Note: the PDK is modified. The flow below ran on IHP SG13G2 with a modified .lib file, in which the cells' delays, pin capacitances and power were randomly rescaled. The results are therefore not those of the original IHP SG13G2. The other PDK files (.lef, .gds, wire RC) are unchanged.

--- src/rtl/glitch_mon_pkg.sv ---
// Shared types and helpers for the glitch monitor: FSM state encoding,
// default counter width and a saturating increment.
package glitch_mon_pkg;

  typedef enum logic [2:0] {
    IDLE     = 3'd0,
    DELAY    = 3'd1,
    WIDTH    = 3'd2,
    REPORT   = 3'd3,
    WAIT_REL = 3'd4
  } state_t;

  localparam int CNT_WIDTH_DEFAULT = 32;
  localparam int SAT_MAX_WIDTH     = 64;

  // Increments value but sticks at the all-ones pattern of the given width.
  function automatic logic [SAT_MAX_WIDTH-1:0] sat_inc(input logic [SAT_MAX_WIDTH-1:0] value,
                                                      input int width);
    logic [SAT_MAX_WIDTH-1:0] all_ones;
    all_ones = (width >= SAT_MAX_WIDTH) ? '1 : ((64'd1 << width) - 64'd1);
    return (value >= all_ones) ? all_ones : value + 64'd1;
  endfunction

endpackage

--- src/rtl/glitch_mon_edge.sv ---
// Input capture and rise/fall detection for one observed line.
// Define GLITCH_MON_SYNC_EN to insert a 2-flop synchroniser ahead of the capture flop.
module glitch_mon_edge (
  input  logic clk,
  input  logic rst,
  input  logic din,
  output logic level,
  output logic rise,
  output logic fall
);

  logic pre;

`ifdef GLITCH_MON_SYNC_EN
  localparam int STAGES = 3;
  logic [1:0] sync_q;

  always_ff @(posedge clk) begin
    if (rst) sync_q <= '0;
    else     sync_q <= {sync_q[0], din};
  end

  assign pre = sync_q[1];
`else
  localparam int STAGES = 1;
  assign pre = din;
`endif

  logic            x;
  logic            x_q;
  logic [STAGES:0] arm;

  // Edges stay masked until the pipeline has refilled after reset, so a line
  // already high at reset release never looks like a fresh edge.
  always_ff @(posedge clk) begin
    if (rst) begin
      x   <= 1'b0;
      x_q <= 1'b0;
      arm <= '0;
    end else begin
      x   <= pre;
      x_q <= x;
      arm <= {arm[STAGES-1:0], 1'b1};
    end
  end

  assign level = x;
  assign rise  = arm[STAGES] &  x & ~x_q;
  assign fall  = arm[STAGES] & ~x &  x_q;

endmodule

--- src/rtl/glitch_monitor.sv ---
// Measures trigger-rise to glitch-rise delay and glitch width, reporting each
// result once with pass/fail. Optional input synchronisers: GLITCH_MON_SYNC_EN.
module glitch_monitor
  import glitch_mon_pkg::*;
#(
  parameter int          CNT_WIDTH     = CNT_WIDTH_DEFAULT,
  parameter logic [31:0] EXP_DELAY     = 32'd200_000_000,
  parameter logic [31:0] EXP_WIDTH     = 32'd200,
  parameter logic [31:0] TOLERANCE     = 32'd2,
  parameter logic [31:0] TIMEOUT_COUNT = 32'd400_000_000
) (
  input  logic                 clk,
  input  logic                 rst,
  input  logic                 trigger,
  input  logic                 glitch,
  output logic                 busy,
  output logic                 result_valid,
  output logic [CNT_WIDTH-1:0] delay_count,
  output logic [CNT_WIDTH-1:0] width_count,
  output logic                 pass,
  output logic                 timeout,
  output logic                 aborted,
  output logic                 spurious
);

  localparam logic [CNT_WIDTH-1:0] EXP_D     = CNT_WIDTH'(EXP_DELAY);
  localparam logic [CNT_WIDTH-1:0] EXP_W     = CNT_WIDTH'(EXP_WIDTH);
  localparam logic [CNT_WIDTH-1:0] TIMEOUT_C = CNT_WIDTH'(TIMEOUT_COUNT);
  localparam logic [CNT_WIDTH:0]   TOL       = (CNT_WIDTH+1)'(TOLERANCE);
  localparam logic [CNT_WIDTH-1:0] ONE       = {{(CNT_WIDTH-1){1'b0}}, 1'b1};

  function automatic logic [CNT_WIDTH:0] abs_diff(input logic [CNT_WIDTH-1:0] a,
                                                  input logic [CNT_WIDTH-1:0] b);
    logic [CNT_WIDTH:0] ea;
    logic [CNT_WIDTH:0] eb;
    ea = {1'b0, a};
    eb = {1'b0, b};
    return (ea >= eb) ? (ea - eb) : (eb - ea);
  endfunction

  logic trig_level, trig_rise, trig_fall;
  logic glit_level, glit_rise, glit_fall;

  glitch_mon_edge u_trig_edge (
    .clk   (clk),
    .rst   (rst),
    .din   (trigger),
    .level (trig_level),
    .rise  (trig_rise),
    .fall  (trig_fall)
  );

  glitch_mon_edge u_glit_edge (
    .clk   (clk),
    .rst   (rst),
    .din   (glitch),
    .level (glit_level),
    .rise  (glit_rise),
    .fall  (glit_fall)
  );

  state_t               state;
  logic [CNT_WIDTH-1:0] counter;
  logic [CNT_WIDTH-1:0] counter_inc;
  logic [CNT_WIDTH-1:0] delay_meas;
  logic [CNT_WIDTH-1:0] width_meas;
  logic [CNT_WIDTH:0]   delay_diff;
  logic [CNT_WIDTH:0]   width_diff;
  logic                 err_timeout;
  logic                 err_abort;

  assign counter_inc = CNT_WIDTH'(sat_inc(SAT_MAX_WIDTH'(counter), CNT_WIDTH));

  // Measurements accumulate in internal registers and are copied to the
  // outputs only in REPORT, so the result fields stay stable between pulses.
  always_ff @(posedge clk) begin
    if (rst) begin
      state        <= IDLE;
      counter      <= '0;
      delay_meas   <= '0;
      width_meas   <= '0;
      delay_diff   <= '0;
      width_diff   <= '0;
      err_timeout  <= 1'b0;
      err_abort    <= 1'b0;
      busy         <= 1'b0;
      result_valid <= 1'b0;
      delay_count  <= '0;
      width_count  <= '0;
      pass         <= 1'b0;
      timeout      <= 1'b0;
      aborted      <= 1'b0;
      spurious     <= 1'b0;
    end else begin
      result_valid <= 1'b0;
      spurious     <= 1'b0;
      case (state)
        IDLE: begin
          counter     <= '0;
          delay_meas  <= '0;
          width_meas  <= '0;
          err_timeout <= 1'b0;
          err_abort   <= 1'b0;
          if (trig_rise && glit_rise) begin
            delay_diff <= abs_diff('0, EXP_D);
            counter    <= ONE;
            state      <= WIDTH;
            busy       <= 1'b1;
          end else if (trig_rise) begin
            counter <= ONE;
            state   <= DELAY;
            busy    <= 1'b1;
          end else if (glit_rise) begin
            spurious <= 1'b1;
          end
        end

        // Glitch rise takes priority over the trigger dropping in the same cycle.
        DELAY: begin
          counter <= counter_inc;
          if (glit_rise) begin
            delay_meas <= counter;
            delay_diff <= abs_diff(counter, EXP_D);
            counter    <= ONE;
            state      <= WIDTH;
          end else if (trig_fall) begin
            err_abort <= 1'b1;
            state     <= REPORT;
          end else if (counter == TIMEOUT_C) begin
            err_timeout <= 1'b1;
            delay_meas  <= counter;
            state       <= REPORT;
          end
        end

        WIDTH: begin
          counter <= counter_inc;
          if (glit_fall) begin
            width_meas <= counter;
            width_diff <= abs_diff(counter, EXP_W);
            state      <= REPORT;
          end else if (counter == TIMEOUT_C) begin
            err_timeout <= 1'b1;
            width_meas  <= counter;
            state       <= REPORT;
          end
        end

        REPORT: begin
          result_valid <= 1'b1;
          delay_count  <= delay_meas;
          width_count  <= width_meas;
          timeout      <= err_timeout;
          aborted      <= err_abort;
          pass         <= !err_timeout && !err_abort &&
                          (delay_diff <= TOL) && (width_diff <= TOL);
          spurious     <= glit_rise;
          state        <= WAIT_REL;
        end

        WAIT_REL: begin
          spurious <= glit_rise;
          if (!trig_level && !glit_level) begin
            state <= IDLE;
            busy  <= 1'b0;
          end
        end

        default: begin
          state <= IDLE;
          busy  <= 1'b0;
        end
      endcase
    end
  end

endmodule

--- config.mk ---
export PLATFORM = ihp-sg13g2
export DESIGN_NAME = glitch_monitor
export DESIGN_NICKNAME = d
export VERILOG_FILES = /design/src/rtl/glitch_mon_pkg.sv /design/src/rtl/glitch_mon_edge.sv /design/src/rtl/glitch_monitor.sv
export SDC_FILE = /design/constraint.sdc
export NUM_CORES = 1
export LEC_CHECK = 0
export BUFFER_PORTS_ARGS = -buffer_cell sg13g2_buf_2
export CAP_MARGIN = 20
export CORE_MARGIN = 18
export CORE_UTILIZATION = 50
export DETAILED_ROUTE_END_ITERATION = 16
export LIB_FILES = /design/modified/sg13g2_stdcell_typ_1p20V_25C.lib
export MAX_ROUTING_LAYER = Metal4
export PLACE_DENSITY = 0.73
export SETUP_SLACK_MARGIN = 0.05
export SYNTH_ARGS = -nofsm -noshare
export SYNTH_HDL_FRONTEND = slang
export SYNTH_HIERARCHICAL = 1
export SYNTH_SLANG_ARGS = --single-unit
--- constraint.sdc ---
create_clock -name clk -period 2.77 [get_ports clk]
set_input_delay 0.6925 -clock clk [delete_from_list [all_inputs] [get_ports clk]]
set_output_delay 0.6925 -clock clk [all_outputs]
set_load 0.005 [all_outputs]
--- ihp-sg13g2_excerpts/config.mk ---
# Excerpt of ihp-sg13g2/config.mk
# The design's config.mk overrides what is set with ?=.
export DONT_USE_CELLS += \
sg13g2_lgcp_1 \
sg13g2_sighold \
sg13g2_slgcp_1 \
sg13g2_dfrbp_2
export IO_PLACER_V ?= Metal2
export IO_PLACER_H ?= Metal3
export CORE_MARGIN ?= 17.5
export PLACE_DENSITY ?= 0.65
export MIN_ROUTING_LAYER    ?= Metal2
export MAX_ROUTING_LAYER    ?= Metal5
--- ihp-sg13g2_excerpts/tech.lef ---
# Excerpt of ihp-sg13g2/lef/sg13g2_tech.lef
LAYER Metal2
  TYPE ROUTING ;
  DIRECTION VERTICAL ;
  PITCH 0.48 ;
  WIDTH 0.20 ;
END Metal2
LAYER Metal3
  TYPE ROUTING ;
  DIRECTION HORIZONTAL ;
  PITCH 0.42 ;
  WIDTH 0.20 ;
END Metal3
LAYER Metal4
  TYPE ROUTING ;
  DIRECTION VERTICAL ;
  PITCH 0.48 ;
  WIDTH 0.20 ;
END Metal4
LAYER Metal5
  TYPE ROUTING ;
  DIRECTION HORIZONTAL ;
  PITCH 0.42 ;
  WIDTH 0.20 ;
END Metal5
# Excerpt of ihp-sg13g2/lef/sg13g2_stdcell.lef
SITE CoreSite
  CLASS CORE ;
  SIZE 0.48 BY 3.78 ;
END CoreSite
--- ihp-sg13g2_excerpts/setRC.tcl ---
# Excerpt of ihp-sg13g2/setRC.tcl
# kohm/um and pF/um, for estimates until the routed wires are extracted.
set_layer_rc -layer Metal2 -resistance 2.53519E-03 -capacitance 1.69121E-04
set_layer_rc -layer Metal3 -resistance 1.54329E-03 -capacitance 1.82832E-04
set_layer_rc -layer Metal4 -resistance 6.31424E-04 -capacitance 1.66454E-04
set_layer_rc -layer Metal5 -resistance 6.84051E-04 -capacitance 8.57431E-05
set_wire_rc -signal -resistance 2.07259E-03 -capacitance 1.73072E-04
set_wire_rc -clock -resistance 2.48603E-03 -capacitance 1.44812E-04
--- ihp-sg13g2_excerpts/modified/cells.lib ---
/* Modified .lib (not the original IHP SG13G2 values) */
/* Excerpt of the modified library that the flow read. It holds, for a selection of cell families,
   the type with the most total area after synthesis of run 1. It also covers part of the worst
   setup path after layout of run 1. Delay tables are given for some arcs of that path, cut to the
   rows and columns near its slews and loads. Of an arc's conditions, only those that set its delay
   on the path are kept. The other tables are samples, cut to their first index points. Other cells,
   attributes and tables are omitted. */
/* /design/modified/sg13g2_stdcell_typ_1p20V_25C.lib (modified) */
library (sg13g2_stdcell_typ_1p20V_25C) {
  delay_model : table_lookup;
  capacitive_load_unit (1,pf);
  leakage_power_unit : "1pW";
  time_unit : "1ns";
  voltage_unit : "1V";
  input_threshold_pct_fall : 50;
  input_threshold_pct_rise : 50;
  nom_voltage : 1.2;
  output_threshold_pct_fall : 50;
  output_threshold_pct_rise : 50;
  slew_lower_threshold_pct_fall : 20;
  slew_lower_threshold_pct_rise : 20;
  slew_upper_threshold_pct_fall : 80;
  slew_upper_threshold_pct_rise : 80;
  power_lut_template (POWER_7x7ds1) {
    variable_1 : input_transition_time;
    variable_2 : total_output_net_capacitance;
  }
  lu_table_template (TIMING_DELAY_7x7ds1) {
    variable_1 : input_net_transition;
    variable_2 : total_output_net_capacitance;
  }
  power_lut_template (passive_POWER_7x1ds1) {
    variable_1 : input_transition_time;
  }
  cell (sg13g2_a21oi_1) {
    area : 9.072;
    cell_leakage_power : 188.887;
    pin (Y) {
      direction : "output";
      function : "!((A1*A2)+B1)";
      max_capacitance : 0.3;
      internal_power () {
        related_pin : "B1";
        rise_power (POWER_7x7ds1) {
          index_1 ("0.0186, 0.0966");
          index_2 ("0.001, 0.0234");
          values ( \
            "0.00211659, 0.00253889", \
            "0.00206049, 0.00230401" \
          );
        }
      }
    }
    pin (A1) {
      direction : "input";
      capacitance : 0.00370712;
    }
    pin (A2) {
      direction : "input";
      capacitance : 0.00375087;
    }
    pin (B1) {
      direction : "input";
      capacitance : 0.0035403;
    }
  }
  cell (sg13g2_a22oi_1) {
    area : 10.8486;
    pin (Y) {
      direction : "output";
      function : "!((A1*A2)+(B1*B2))";
      max_capacitance : 0.3;
      timing () {
        related_pin : "A2";
        timing_sense : negative_unate;
        timing_type : combinational;
        when : "(A1 * B1)";
        cell_fall (TIMING_DELAY_7x7ds1) {
          index_1 ("0.0966, 0.174");
          index_2 ("0.001, 0.0234");
          values ( \
            "0.0848568, 0.195139", \
            "0.107038, 0.230412" \
          );
        }
      }
    }
    pin (A1) {
      direction : "input";
      capacitance : 0.00381744;
    }
    pin (A2) {
      direction : "input";
      capacitance : 0.0038077;
    }
    pin (B1) {
      direction : "input";
      capacitance : 0.00373658;
    }
    pin (B2) {
      direction : "input";
      capacitance : 0.00370893;
    }
  }
  cell (sg13g2_and2_1) {
    area : 9.072;
    cell_leakage_power : 158.251;
    pin (X) {
      direction : "output";
      function : "(A*B)";
      max_capacitance : 0.3;
      timing () {
        related_pin : "A";
        timing_sense : positive_unate;
        timing_type : combinational;
        cell_rise (TIMING_DELAY_7x7ds1) {
          index_1 ("0.0186, 0.0966, 0.174");
          index_2 ("0.001, 0.0234, 0.039");
          values ( \
            "0.0590048, 0.120223, 0.159119", \
            "0.0876536, 0.149738, 0.188566", \
            "0.106454, 0.169274, 0.208303" \
          );
        }
      }
    }
    pin (A) {
      direction : "input";
      capacitance : 0.00277139;
    }
    pin (B) {
      direction : "input";
      capacitance : 0.00276437;
    }
  }
  cell (sg13g2_buf_1) {
    area : 7.2576;
    cell_leakage_power : 167.682;
    pin (X) {
      direction : "output";
      function : "A";
      max_capacitance : 0.3;
      timing () {
        related_pin : "A";
        timing_sense : positive_unate;
        timing_type : combinational;
        cell_rise (TIMING_DELAY_7x7ds1) {
          index_1 ("0.0966, 0.174");
          index_2 ("0.0234, 0.039, 0.0648");
          values ( \
            "0.143259, 0.18516, 0.254102", \
            "0.163948, 0.205769, 0.274828" \
          );
        }
      }
    }
    pin (A) {
      direction : "input";
      capacitance : 0.00221812;
    }
  }
  cell (sg13g2_dfrbpq_1) {
    area : 48.9888;
    cell_leakage_power : 1005.72;
    pin (Q) {
      direction : "output";
      function : "IQ";
      max_capacitance : 0.3;
      timing () {
        related_pin : "CLK";
        timing_sense : non_unate;
        timing_type : rising_edge;
        cell_rise (TIMING_DELAY_7x7ds1) {
          index_1 ("0.0186, 0.0966");
          index_2 ("0.001, 0.0234, 0.039");
          values ( \
            "0.182885, 0.259221, 0.3099", \
            "0.226843, 0.303851, 0.354667" \
          );
        }
      }
    }
    pin (CLK) {
      direction : "input";
      capacitance : 0.00268659;
      internal_power () {
        rise_power (passive_POWER_7x1ds1) {
          index_1 ("0.0186, 0.0966, 0.174");
          values ( \
            "0.0118201, 0.0114067, 0.011435" \
          );
        }
      }
    }
    pin (D) {
      direction : "input";
      capacitance : 0.00137703;
    }
    pin (RESET_B) {
      direction : "input";
      capacitance : 0.00493406;
    }
    ff (IQ,IQN) {
      clear : "RESET_B'";
      clocked_on : "CLK";
      next_state : "D";
    }
  }
  cell (sg13g2_inv_1) {
    area : 5.4432;
    cell_leakage_power : 67.4134;
    pin (Y) {
      direction : "output";
      function : "!(A)";
      max_capacitance : 0.3;
      timing () {
        related_pin : "A";
        timing_sense : negative_unate;
        timing_type : combinational;
        cell_rise (TIMING_DELAY_7x7ds1) {
          index_1 ("0.0186, 0.0966, 0.174");
          index_2 ("0.001, 0.0234, 0.039");
          values ( \
            "0.0146009, 0.0602768, 0.0909773", \
            "0.0282817, 0.0904391, 0.122363", \
            "0.0351161, 0.114331, 0.149978" \
          );
        }
      }
    }
    pin (A) {
      direction : "input";
      capacitance : 0.00272408;
    }
  }
  cell (sg13g2_mux2_1) {
    area : 18.144;
    cell_leakage_power : 352.265;
    pin (X) {
      direction : "output";
      function : "(!S*A0)+(S*A1)";
      max_capacitance : 0.3;
      timing () {
        related_pin : "A0";
        timing_sense : positive_unate;
        timing_type : combinational;
        cell_rise (TIMING_DELAY_7x7ds1) {
          index_1 ("0.0186, 0.0966");
          index_2 ("0.001, 0.0234, 0.039");
          values ( \
            "0.0637652, 0.120764, 0.156591", \
            "0.0924288, 0.149696, 0.185601" \
          );
        }
      }
    }
    pin (A0) {
      direction : "input";
      capacitance : 0.00264152;
    }
    pin (A1) {
      direction : "input";
      capacitance : 0.00274038;
    }
    pin (S) {
      direction : "input";
      capacitance : 0.00479779;
    }
  }
  cell (sg13g2_nand2_1) {
    area : 7.2576;
    cell_leakage_power : 160.054;
    pin (Y) {
      direction : "output";
      function : "!(A*B)";
      max_capacitance : 0.3;
      internal_power () {
        related_pin : "B";
        rise_power (POWER_7x7ds1) {
          index_1 ("0.0186, 0.0966, 0.174");
          index_2 ("0.001, 0.0234");
          values ( \
            "0.0012468, 0.0013411", \
            "0.00114929, 0.00125409", \
            "0.00122365, 0.00121467" \
          );
        }
      }
    }
    pin (A) {
      direction : "input";
      capacitance : 0.00354969;
    }
    pin (B) {
      direction : "input";
      capacitance : 0.00366309;
    }
  }
  cell (sg13g2_nand4_1) {
    area : 10.8864;
    pin (Y) {
      direction : "output";
      function : "!(A*B*C*D)";
      max_capacitance : 0.3;
      timing () {
        related_pin : "C";
        timing_sense : negative_unate;
        timing_type : combinational;
        cell_fall (TIMING_DELAY_7x7ds1) {
          index_1 ("0.0966, 0.174");
          index_2 ("0.0234, 0.039, 0.0648");
          values ( \
            "0.232553, 0.332121, 0.496434", \
            "0.253668, 0.353798, 0.51817" \
          );
        }
      }
    }
    pin (A) {
      direction : "input";
      capacitance : 0.00353137;
    }
    pin (B) {
      direction : "input";
      capacitance : 0.00370272;
    }
    pin (C) {
      direction : "input";
      capacitance : 0.00372576;
    }
    pin (D) {
      direction : "input";
      capacitance : 0.00368919;
    }
  }
  cell (sg13g2_nor2_1) {
    area : 7.2576;
    cell_leakage_power : 149.262;
    pin (Y) {
      direction : "output";
      function : "!(A+B)";
      max_capacitance : 0.3;
      timing () {
        related_pin : "B";
        timing_sense : negative_unate;
        timing_type : combinational;
        cell_rise (TIMING_DELAY_7x7ds1) {
          index_1 ("0.0186, 0.0966");
          index_2 ("0.001, 0.0234, 0.039");
          values ( \
            "0.0311905, 0.147738, 0.22702", \
            "0.0513201, 0.178805, 0.258175" \
          );
        }
      }
    }
    pin (A) {
      direction : "input";
      capacitance : 0.00416573;
    }
    pin (B) {
      direction : "input";
      capacitance : 0.00399911;
    }
  }
  cell (sg13g2_o21ai_1) {
    area : 9.072;
    cell_leakage_power : 122.841;
    pin (Y) {
      direction : "output";
      function : "!((A1+A2)*B1)";
      max_capacitance : 0.3;
      timing () {
        related_pin : "B1";
        timing_sense : negative_unate;
        timing_type : combinational;
        when : "(!A1 * A2)";
        cell_rise (TIMING_DELAY_7x7ds1) {
          index_1 ("0.0966, 0.174");
          index_2 ("0.001, 0.0234");
          values ( \
            "0.0554911, 0.163454", \
            "0.0693887, 0.20363" \
          );
        }
      }
    }
    pin (A1) {
      direction : "input";
      capacitance : 0.00337155;
    }
    pin (A2) {
      direction : "input";
      capacitance : 0.0033406;
    }
    pin (B1) {
      direction : "input";
      capacitance : 0.00320963;
    }
  }
  cell (sg13g2_or3_1) {
    area : 12.7008;
    cell_leakage_power : 184.104;
    pin (X) {
      direction : "output";
      function : "(A+B+C)";
      max_capacitance : 0.3;
    }
    pin (A) {
      direction : "input";
      capacitance : 0.00360598;
    }
    pin (B) {
      direction : "input";
      capacitance : 0.00351341;
    }
    pin (C) {
      direction : "input";
      capacitance : 0.00334028;
    }
  }
  cell (sg13g2_or4_1) {
    area : 14.5152;
    pin (X) {
      direction : "output";
      function : "(A+B+C+D)";
      max_capacitance : 0.3;
      timing () {
        related_pin : "B";
        timing_sense : positive_unate;
        timing_type : combinational;
        cell_fall (TIMING_DELAY_7x7ds1) {
          index_1 ("0.0966, 0.174, 0.3294");
          index_2 ("0.0234, 0.039, 0.0648");
          values ( \
            "0.324435, 0.369995, 0.438119", \
            "0.346893, 0.392711, 0.461072", \
            "0.383935, 0.430466, 0.499642" \
          );
        }
      }
    }
    pin (A) {
      direction : "input";
      capacitance : 0.00359711;
    }
    pin (B) {
      direction : "input";
      capacitance : 0.00347104;
    }
    pin (C) {
      direction : "input";
      capacitance : 0.0034255;
    }
    pin (D) {
      direction : "input";
      capacitance : 0.00331138;
    }
  }
  cell (sg13g2_tiehi) {
    area : 7.2576;
    cell_leakage_power : 66.1954;
    pin (L_HI) {
      direction : "output";
      function : "1";
    }
  }
  cell (sg13g2_xnor2_1) {
    area : 14.5152;
    cell_leakage_power : 393.429;
    pin (Y) {
      direction : "output";
      function : "!(A^B)";
      max_capacitance : 0.3;
      timing () {
        related_pin : "A";
        timing_sense : non_unate;
        timing_type : combinational;
        cell_rise (TIMING_DELAY_7x7ds1) {
          index_1 ("0.0186, 0.0966, 0.174");
          index_2 ("0.001, 0.0234");
          values ( \
            "0.0364454, 0.124898", \
            "0.0548983, 0.146451", \
            "0.0663616, 0.165066" \
          );
        }
      }
    }
    pin (A) {
      direction : "input";
      capacitance : 0.00618397;
    }
    pin (B) {
      direction : "input";
      capacitance : 0.00559714;
    }
  }
}
# results with the modified .lib
Word level (Yosys, flattened, before mapping) --
Index checks and enable logic that the tools add are counted.
Word-level totals: logic and storage cells 129, bits of input ports 4, output and inout port bits 70, register bits 245
Operators by class: reduce and logical (&&, ||, !) cells 23, muxes and demuxes 43, equality and inequality tests 16, order comparisons 5, add/subtract/negate cells 5, bitwise operators 13
Operators with widths (number):
- $mux 32 | 6
- $mux 33 | 4
- $pmux 32 s2 | 2
- $pmux 32 s3 | 1
- $le 33x2->1 const B | 2
- $pmux 33 s2 | 1
- $sub 28x32->33 const A | 1
- $sub 32x28->33 const B | 1
- $sub 32x8->33 const B | 1
- $sub 8x32->33 const A | 1
- $add 32x1->32 const B | 1
- $eq 32x29->1 const B | 1
- $ge 32x28->1 const B | 1
- $ge 32x32->1 const B | 1
- $ge 32x8->1 const B | 1
- $mux 3 | 7
- $mux 1 | 17
- $pmux 3 s5 | 1
- $ne 2x2->1 const B | 7
- $ne 3x3->1 const B | 4
- $reduce_and 3->1 | 4
- $and 1x1->1 | 8
- $eq 3x2->1 const B | 2
- $pmux 1 s3 | 2
- other kinds (13) | 28

Depth between registers and ports, before layout --
Gate-level depths: netlist of run 1.
depth after elaboration 6, gate-level depth with buffers 12, mapped depth without buffers 9

Hierarchy --
The synthesis of run 1 kept the hierarchy.
By module, submodules not included:
- glitch_monitor | cells an instance 1412, area each 22403.2 um^2, instances 1, seq. area each 11512.4 um^2
- glitch_mon_edge | cells an instance 13, area each 272.2 um^2, instances 2, seq. area each 196.0 um^2

Least setup slack after synthesis of run 1 --
OpenSTA, ideal clock, no wires.
path kind in2reg, start in rst, end reg delay_diff[11], stages on the path 7, required time 2633 ps, path buffers 1, data arrival time 1456 ps, path slack 1178 ps, cells stage by stage buf_1 > inv_1 > nand2_1 > nor3_1 > nand2_1 > nor3_1 > or4_1
RTL lines:
- start, declared | line glitch_monitor.sv:13 | input logic rst,
- end signal, assigned | line glitch_monitor.sv:105 | delay_diff <= abs_diff('0, EXP_D);
- end signal, assigned | line glitch_monitor.sv:123 | delay_diff <= abs_diff(counter, EXP_D);
- end, declared | line glitch_monitor.sv:67 | logic [CNT_WIDTH:0] delay_diff;

Worst setup path in the final report of run 1 --
start reg counter[2], end reg counter[15]
Between the ends: word-level cells in the longest chain between the ends 4, elaborated cells between the ends (all ways) 5, classes of those cells add/sub (1); order compare (1); mux (3)
Ends and longest elaborated chain:
- start, declared | line glitch_monitor.sv:63 | logic [CNT_WIDTH-1:0] counter;
- start signal, assigned | line glitch_monitor.sv:120 | counter <= counter_inc;
- start signal, assigned | line glitch_monitor.sv:137 | counter <= counter_inc;
- $add 32x1->32 or $ge 32x32->1 (tied branches) | line glitch_mon_pkg.sv:21 | return (value >= all_ones) ? all_ones : value + 64'd1;
- $mux 32 (*) | line glitch_mon_pkg.sv:21
- $mux 32 | line glitch_monitor.sv:121 | if (glit_rise) begin
- $pmux 32 s3 (*) | line glitch_monitor.sv:97 | case (state)
Every way passes the cells marked *; elsewhere a longest branch is shown, timed or not. A chain may end at the register's enable or synchronous reset.

Cells and area after synthesis of run 1, for the excerpt's cell types --
Instances and area:
- dfrbpq_1 | number 243, area of all instances 11904.3 um^2
- nand2_1 | number 254, area of all instances 1843.4 um^2
- a21oi_1 | number 169, area of all instances 1533.2 um^2
- o21ai_1 | number 107, area of all instances 970.7 um^2
- nor2_1 | number 84, area of all instances 609.6 um^2
- buf_1 | number 81, area of all instances 587.9 um^2
- and2_1 | number 47, area of all instances 426.4 um^2
- xnor2_1 | number 27, area of all instances 391.9 um^2
- a22oi_1 | number 27, area of all instances 292.9 um^2
- mux2_1 | number 12, area of all instances 217.7 um^2
- nand4_1 | number 17, area of all instances 185.1 um^2
- inv_1 | number 24, area of all instances 130.6 um^2
- or3_1 | number 8, area of all instances 101.6 um^2
- or4_1 | number 4, area of all instances 58.1 um^2
- tiehi | number 3, area of all instances 21.8 um^2
- types not in the excerpt (24) | number 331, area of all instances 3672.3 um^2
- all cells | number 1438, area of all instances 22947.5 um^2

Worst setup path after layout of run 1, arc by arc --
With extracted wires. A load is pins plus wire; the timer also models wire resistance, so a delay can differ from the table's value at that load.
Start of the path: path kind reg2reg, clock arrival at the launching flip-flop 0.2798 ns
Arcs:
- dfrbpq_1 | pins CLK to Q, edge in and out rise to rise, input wire delay 0.0000 ns, input slew 0.0228 ns, fanout 6, output load 0.0313 pF, cell delay 0.2869 ns
- buf_1 | pins A to X, edge in and out rise to rise, input wire delay 0.0006 ns, input slew 0.1550 ns, fanout 5, output load 0.0372 pF, cell delay 0.1955 ns
- nand4_1 | pins C to Y, edge in and out rise to fall, input wire delay 0.0002 ns, input slew 0.1509 ns, fanout 6, output load 0.0327 pF, cell delay 0.3066 ns
- or4_1 | pins B to X, edge in and out fall to fall, input wire delay 0.0004 ns, input slew 0.3127 ns, fanout 5, output load 0.0365 pF, cell delay 0.4186 ns
- nor4_2 | pins C to Y, edge in and out fall to rise, input wire delay 0.0004 ns, input slew 0.1595 ns, fanout 5, output load 0.0306 pF, cell delay 0.2740 ns
- nand2_2 | pins A to Y, edge in and out rise to fall, input wire delay 0.0004 ns, input slew 0.2726 ns, fanout 6, output load 0.0253 pF, cell delay 0.1307 ns
- buf_1 | pins A to X, edge in and out fall to fall, input wire delay 0.0002 ns, input slew 0.1041 ns, fanout 8, output load 0.0470 pF, cell delay 0.1878 ns
- o21ai_1 | pins B1 to Y, edge in and out fall to rise, input wire delay 0.0021 ns, input slew 0.1444 ns, fanout 1, output load 0.0059 pF, cell delay 0.0911 ns
- a22oi_1 | pins A2 to Y, edge in and out rise to fall, input wire delay 0.0000 ns, input slew 0.1104 ns, fanout 1, output load 0.0064 pF, cell delay 0.1159 ns
- nor2_1 | pins B to Y, edge in and out fall to rise, input wire delay 0.0001 ns, input slew 0.0958 ns, fanout 1, output load 0.0019 pF, cell delay 0.0564 ns
At the end point: data arrival time 2.3478 ns, required time 2.9062 ns, path slack 0.5584 ns

# results with the modified .lib
==> results of run 1 <==
final timing paths:
path | start | to | slack, ns | cells past startpoint
max reg2reg | counter[2] | counter[15] | 0.56 | 9
min reg2reg | u_trig_edge/arm[0] | u_trig_edge/arm[1] | 0.29 | 1
min | u_trig_edge/arm[0] | u_trig_edge/arm[1] | 0.29 | 1
max | counter[2] | counter[15] | 0.56 | 9
per-stage QoR:
step | util [%] | cell area [um^2] | power [mW]
floorplan | - | 24700 | 5.36
global placement | 55.8 | 25200 | 5.42
detailed placement | 55.8 | 25200 | 5.43
CTS | 59.6 | 26900 | 7.81
global route | 59.6 | 26900 | 7.99
finish | 59.6 | 26900 | 7.81
layout make-up:
type	instances	area share, %
sequential	243	44.2
multi-input combinational	1032	35.7
inverter	26	0.566
tie	243	6.55
clock buffer	42	6.34
timing repair buffer	226	6.63
power breakdown:
part	internal, mW	total [mW]	switching [mW]
clock network	1.38	2.41	1.03
logic	0.0524	0.286	0.233
registers	5.11	5.11	0.00699
total	6.54	7.81	1.27
worst max-delay path, delay by kind of cell (launching register included):
family / cells / cell delay, ns
DFF: 1 / 0.29
buffers and inverters: 2 / 0.39
and+or+nand+nor: 5 / 1.19
AOI/OAI and AO/OA: 2 / 0.21
placed cells by master (no fill, tap or decap), types with 24 or more instances in the layout:
cell type,n
a21o_1,48
nand2_1,254
and2_1,47
xnor2_1,27
a22oi_1,27
buf_1,148
a21oi_1,169
nand3_1,69
tiehi,243
inv_1,24
buf_2,77
dfrbpq_1,243
o21ai_1,107
buf_16,33
nor4_1,32
nor3_1,38
nor2_1,84
sequential cells by signal (all words and copies together) (netlist names):
register,count
counter,32
delay_count,32
delay_diff,32
delay_meas,32
width_count,32
width_diff,32
width_meas,32
state,3
u_glit_edge/arm,2
u_trig_edge/arm,2
aborted,1
busy,1
err_abort,1
err_timeout,1
pass,1
result_valid,1
spurious,1
timeout,1
u_glit_edge/level,1
u_glit_edge/x_q,1
u_trig_edge/level,1
u_trig_edge/x_q,1
metal layers:
metal   vias to the layer above  GRT usage [%]  part of all wire, %
Metal1                     5612              -                    -
Metal2                     5187           26.7                   50
Metal3                      473           16.1                   43
Metal4                        0          0.946                  7.6
Metal5                        -              -                    0
cell families (layout without fill, tap and decap cells):
family                    after synthesis  in the layout  synth area share [%]
and+or+nand+nor                       622            622                  23.2
AOI/OAI and AO/OA                     359            359                  15.4
DFF                                   243            243                  51.9
buffers and inverters                 160            294                  6.07
xor gates and xnor gates               39             39                  2.47
muxes                                  12             12                 0.949
other                                   3            243                0.0949
==> flow_metrics.tcl, run 1 <==
set metrics [dict create \
    slowest_delay_ns 0.42 \
    p_per_area_nw_per_um2 290 \
    ys_top_cells_by_area "dfrbpq_1, nand2_1, a21oi_1" \
    cp-start-kind "flip-flop" \
    synth_most_common_cell "nand2_1" \
    num_antenna_cells 0 \
    cts.path.max_buffers 3 \
    dp_worst_setup_slack_ns 0.594 \
    yosysTopAreaCellShare_pct 51.9 \
    dp.cells 1770 \
    fmax_mhz 452 \
    period_needed_ns 2.21 \
    via_per_inst 6.22 \
    clk_root_buffer_cell "buf_8" \
    syn_inst 1438 \
    yosys_warnings 5 \
    dp.final_hpwl_um 39800 \
    dieArea_um2 62600 \
    routed-wl-metal4_um 3860 \
    irDropWorstVdd_mv 5.21 \
    layout.nets 1816 \
    htree_levels 3 \
    tightest_slew_ns 0.462 \
    setup_tns_ns 0 \
    worst_setup_path_end_kind "flip-flop" \
    wl_per_cell_um 28.1 \
    drv_cap 0 \
    fin_hold_ws_ns 0.285 \
    final_hold_viol_count 0 \
    critPathRequiredTime_ns 2.91 \
    start_util_pct 50.8 \
    cts_resized 0 \
    setup_ws_ns 0.558 \
    max_slew_margin_pct 81.6 \
    drv_fanout 0 \
    via_count 11300 \
    num_tap_cells 0 \
    ios 74 \
    skew_ns 0.0126 \
    areaGrowthSynthToFinish_pct 17.4 \
    wl_metal2_um 25300 \
    avgSynthCellArea_um2 16.0 \
    finalCritPeriodShare_pct 79.8 \
    cts.hold.buffers_added 0 \
    fillCellCount 2432 \
    cts_sinks 243 \
    drv_slew 0 \
    worstSetupPathType "reg -> reg" \
    dieWidth_um 250 \
    drive_gt1_share_pct 7.67 \
    cpMaxStageDelayCell "or4_1" \
    numCtsBuffers 40 \
    postCtsSetupBuffers 0 \
    cp_max_fo 8 \
    num_rows 56 \
    cts_tree "done" \
    finalSetupViolations 0 \
    drt_iter0_markers 763 \
    hp-class "reg -> reg" \
    grt_overflow 0 \
    antenna_found_initial 0 \
    synth_cell_type_count 39 \
    grt_pass1_vias 11100 \
    cp_common_cell "buf_1" \
    drc_errors 0 \
    ys_top_cells_by_count "nand2_1, dfrbpq_1, a21oi_1, o21ai_1, nor2_1" \
    synth-seq-cells 243 \
    die-height_um 250 \
    worstPathArrival_ns 2.35 \
    power.static_leakage_nw 1630 \
    firstDrtPassIters 5 \
    clk_latency_ns 0.29 \
    grt_setup_unrepaired "false" \
    seq_area_um2 11900 \
    synth_top_area_cell "dfrbpq_1" \
    grt_max_degree 9 \
    coreArea_um2 45200 \
    route.metal3.wl_um 21900 \
    crit_chain "buf_1 > nand4_1 > or4_1 > nor4_2 > nand2_2 > buf_1 > o21ai_1 > a22oi_1 > nor2_1" \
    routed_wl_um 51000 \
    status "finished, final reports clean" \
    netlist_area_um2 22900 \
    stdcell_count 1812 \
    yosysSeqAreaShare_pct 51.9 \
    multi_input_area_um2 9630 \
    grt.total_usage_pct 14.7 \
    ant_nets 0 \
    numPortBuffers 73 \
    path_clk_slew_ns 0.02 \
    grt_pass1_wl_um 77500 \
    gp_congestion 0.650 \
    ys.flop_type "dfrbpq_1" \
]
(Power assumes the default switching activity.)
==> run 2: changes to the inputs <==
==> constraint.sdc (replaced) <==
create_clock -name clk -period 2.1 [get_ports clk]
set_input_delay 0.525 -clock clk [delete_from_list [all_inputs] [get_ports clk]]
set_output_delay 0.525 -clock clk [all_outputs]
set_load 0.005 [all_outputs]
# results with the modified .lib
==> flow_metrics.tcl, run 2 (same netlist as run 1, synthesis figures left out) <==
set metrics [dict create \
    worstPathArrival_ns 2.06 \
    final_hold_viol_count 0 \
    status "finished, final reports clean" \
    grt_setup_unrepaired "false" \
    layout.nets 1857 \
    grt_pass1_vias 11300 \
    cp-start-kind "flip-flop" \
    grt_overflow 0 \
    critPathRequiredTime_ns 2.21 \
    cpMaxStageDelayCell "dfrbpq_1" \
    p_per_area_nw_per_um2 377 \
    slowest_delay_ns 0.28 \
    ios 74 \
    worstSetupPathType "reg -> reg" \
    via_per_inst 6.11 \
    dp.cells 1810 \
    max_slew_margin_pct 81.2 \
    num_tap_cells 0 \
    areaGrowthSynthToFinish_pct 19.0 \
    num_antenna_cells 0 \
    setup_tns_ns 0 \
    die-height_um 250 \
    clk_root_buffer_cell "buf_8" \
    finalCritPeriodShare_pct 92.7 \
    ant_nets 0 \
    gp_congestion 0.692 \
    routed_wl_um 51400 \
    dieWidth_um 250 \
    finalSetupViolations 0 \
    sw_frac_of_total_pct 16.1 \
    numCtsBuffers 40 \
    numPortBuffers 73 \
    antenna_found_initial 0 \
    drt_iter0_markers 755 \
    sequentialPowerShare_pct 65.6 \
    grt_max_degree 9 \
    htree_levels 3 \
    hp-class "reg -> reg" \
    cts.hold.buffers_added 0 \
    wl_per_cell_um 27.7 \
    cp_max_fo 7 \
    skew_ns 0.0106 \
    cts_sinks 243 \
    drive_gt1_share_pct 8.53 \
    grt_pass1_wl_um 78000 \
    path_clk_slew_ns 0.02 \
    layout_commonest_cell "nand2_1" \
    drc_errors 0 \
    worst_setup_path_end_kind "flip-flop" \
    p_switching_mw 1.66 \
    final_cell_mix "nand2_1, dfrbpq_1, tiehi" \
    grt.total_usage_pct 14.8 \
    via_count 11300 \
    start_util_pct 50.8 \
    fillCellCount 2391 \
    cts_tree "done" \
    num_rows 56 \
    firstDrtPassIters 5 \
    power.static_leakage_nw 1610 \
    stdcell_count 1853 \
    fmax_mhz 514 \
    coreArea_um2 45200 \
    clk_latency_ns 0.28 \
    fin_hold_ws_ns 0.291 \
    dp.final_hpwl_um 41000 \
    period_needed_ns 1.95 \
    drv_fanout 0 \
    pwr-share-comb_pct 3.7 \
    drv_cap 0 \
    p_clk_share_pct 30.7 \
    dieArea_um2 62600 \
    crit_chain "buf_2 > nand3_1 > nor4_1 > nand4_1 > o21ai_1 > and2_2 > buf_2 > nand3_1 > a21oi_1" \
    tightest_slew_ns 0.471 \
    cts.path.max_buffers 3 \
    intPower_mw 8.63 \
    irDropWorstVdd_mv 13.6 \
    drv_slew 0 \
]
run 2: cell count changes in the layout (fill, tap and decap cells not counted):
cell	change
and2_2	+1
nand2_1	-1
buf_1	+24
buf_8	+2
buf_2	+13
nand2_2	+1
and2_1	-1
buf_4	+2
run 2: stage by stage:
stage	power, mW	setup slack, ns	util (%)	instance area [um^2]
global placement	7.16	0.124	56.6	25600
detailed placement	7.17	0.0534	56.6	25600
CTS	10.3	0.103	60.4	27300
finish	10.3	0.153	60.4	27300
floorplan	7.06	0.540	-	24700
global route	10.5	0.0550	60.4	27300
run 2: repair_timing:
action,4_1_cts,5_1_grt
gates resized for setup,1,2
pin swaps,0,1
setup endpoints to repair,1,18
setup buffers,0,1
run 2: cell type report:
type / count / area [um^2] / share of cell area (%)
Multi-Input combinational cell: 1032 / 9630 / 35.3
Timing Repair Buffer: 267 / 2160 / 7.89
Tie cell: 243 / 1760 / 6.46
Sequential cell: 243 / 11900 / 43.6
Clock buffer: 42 / 1710 / 6.26
Inverter: 26 / 152 / 0.558
run 2: power groups by stage:
stage / Combinational [mW] / Clock [mW] / Sequential, mW
after floorplan: 0.271 / 0 / 6.79
after global placement: 0.363 / 0 / 6.80
after detailed placement: 0.368 / 0 / 6.80
after CTS: 0.371 / 3.18 / 6.75
after global routing: 0.427 / 3.35 / 6.75
final: 0.386 / 3.16 / 6.75
run 2: metal layers:
layer	track usage (%)	vias up	routed length [um]
Metal1	-	5697	-
Metal2	25.8	5218	25600
Metal3	17.2	405	22900
Metal4	0.619	0	2890
Metal5	-	-	0
run 2: final timing paths:
kind                                    startpoint                 end  slack (ns)  cells after the start
worst min-delay path            u_trig_edge/arm[0]  u_trig_edge/arm[1]        0.29                      1
worst min register to register  u_trig_edge/arm[0]  u_trig_edge/arm[1]        0.29                      1
worst max-delay path                   counter[20]       delay_meas[3]        0.15                      9
worst max register to register         counter[20]       delay_meas[3]        0.15                      9
run 2: critical path: cells and delay by family (launching register included):
kind / cells / cell delay [ns]
buffers and inverters: 2 / 0.37
DFF: 1 / 0.28
AOI/OAI and AO/OA: 2 / 0.31
and+or+nand+nor: 5 / 0.84
==> run 3: changes to the inputs <==
--- a/config.mk
+++ b/config.mk
@@ -8,11 +8,11 @@
 export BUFFER_PORTS_ARGS = -buffer_cell sg13g2_buf_2
 export CAP_MARGIN = 20
 export CORE_MARGIN = 18
-export CORE_UTILIZATION = 50
+export CORE_UTILIZATION = 30
 export DETAILED_ROUTE_END_ITERATION = 16
 export LIB_FILES = /design/modified/sg13g2_stdcell_typ_1p20V_25C.lib
 export MAX_ROUTING_LAYER = Metal4
-export PLACE_DENSITY = 0.73
+export PLACE_DENSITY = 0.49
 export SETUP_SLACK_MARGIN = 0.05
 export SYNTH_ARGS = -nofsm -noshare
 export SYNTH_HDL_FRONTEND = slang
# results with the modified .lib
==> flow_metrics.tcl, run 3 (same netlist as run 1, synthesis figures left out) <==
set metrics [dict create \
    areaGrowthSynthToFinish_pct 20.2 \
    stdcell_count 1876 \
    cts_sinks 243 \
    numPortBuffers 73 \
    irDropWorstVdd_mv 5.43 \
    worstPathArrival_ns 2.05 \
    grt_pass1_vias 11700 \
    coreArea_um2 75100 \
    grt_overflow 0 \
    num_tap_cells 0 \
    status "finished, final reports clean" \
    period_needed_ns 1.90 \
    grt_max_degree 9 \
    clk_latency_ns 0.29 \
    gp_congestion 0.609 \
    clk_root_buffer_cell "buf_8" \
    cp-start-kind "flip-flop" \
    p_per_area_nw_per_um2 376 \
    fmax_mhz 526 \
    wl_per_cell_um 31.0 \
    cts.hold.buffers_added 0 \
    hp-class "reg -> reg" \
    use_metal2_pct 18.4 \
    layout.nets 1880 \
    num_antenna_cells 0 \
    start_util_pct 30.6 \
    drt_iter0_markers 523 \
    cp_max_fo 7 \
    use_metal3_pct 12.9 \
    cts.path.max_buffers 3 \
    dp.final_hpwl_um 46800 \
    final_hold_viol_count 0 \
    path_clk_slew_ns 0.03 \
    dieArea_um2 97700 \
    dp.cells 1834 \
    firstDrtPassIters 5 \
    drv_slew 0 \
    worstSetupPathType "reg -> reg" \
    htree_levels 3 \
    power.static_leakage_nw 3700 \
    skew_ns 0.0151 \
    grt_busiest_layer "Metal2" \
    dieWidth_um 313 \
    routed_wl_um 58200 \
    critPathRequiredTime_ns 2.24 \
    layout_commonest_cell "nand2_1" \
    antenna_found_initial 0 \
    grt_pass1_wl_um 86600 \
    finalCritPeriodShare_pct 90.6 \
    drv_fanout 0 \
    setup_tns_ns 0 \
    max_slew_margin_pct 83.9 \
    drv_cap 0 \
    cts_tree "done" \
    grt_setup_unrepaired "false" \
    grt_use_metal4_pct 0.253 \
    via_count 11200 \
    die-height_um 313 \
    grt.total_usage_pct 10.7 \
    fillCellCount 4850 \
    drc_errors 0 \
    ios 74 \
    worst_setup_path_end_kind "flip-flop" \
    num_rows 72 \
    ant_nets 0 \
    final_util_pct 36.7 \
    via_per_inst 5.95 \
    finalSetupViolations 0 \
    drive_gt1_share_pct 9.01 \
    final_cell_mix "nand2_1, dfrbpq_1, tiehi" \
    finalPower_mw 10.4 \
    tightest_slew_ns 0.403 \
    numCtsBuffers 40 \
]
## run 3: cell types whose count changed in the layout (fill, tap and decap cells not counted), sizes merged
| cell | previous run | this run |
|---|---|---|
| buf | 309 | 332 |
## run 3: final timing paths
path / start / end / slack (ns) / cells after the start
worst min-delay path: u_trig_edge/arm[0] / u_trig_edge/arm[1] / 0.29 / 1
worst max-delay path: counter[9] / delay_diff[22] / 0.20 / 8
worst min register to register: u_trig_edge/arm[0] / u_trig_edge/arm[1] / 0.29 / 1
worst max register to register: counter[9] / delay_diff[22] / 0.20 / 8
## run 3: layout make-up
class,count,area [um^2],share of cell area (%)
Multi-Input combinational cell,1032,9630,34.9
Timing Repair Buffer,290,2440,8.83
Clock buffer,42,1710,6.19
Tie cell,243,1760,6.39
Sequential cell,243,11900,43.1
Inverter,26,152,0.552
## run 3: where the power goes
group	internal (mW)	total [mW]	switching (mW)
clock	1.82	3.22	1.40
sequential	6.74	6.75	0.0128
combinational	0.0830	0.392	0.309
total	8.63	10.4	1.73
## run 3: timing repair
action,in CTS,in global routing
resized for setup,0,1
setup buffers,0,0
setup endpoints to repair,0,3
## run 3: metal layers
metal   wire length [um]  part of all wire, %
Metal2             29500                   51
Metal3             26700                   46
Metal4              2000                  3.4
Metal5                 0                    0
## run 3: metrics by stage
step / hold WS, ns / worst slack, ns / area [um^2]
floorplan: 0.271 / 0.540 / 24700
global placement: 0.277 / 0.195 / 25900
detailed placement: 0.279 / 0.182 / 25900
CTS: 0.287 / 0.167 / 27600
global route: 0.297 / 0.0778 / 27600
finish: 0.286 / 0.197 / 27600
## run 3: worst max-delay path: stages, from the launching register on
cell and delay [ns]:
dfrbpq_1 0.30, buf_1 0.31, nor2_1 0.10, buf_1 0.12, a221oi_1 0.34, a21o_1 0.26, a21oi_1 0.10, nor4_1 0.14
o21ai_1 0.11
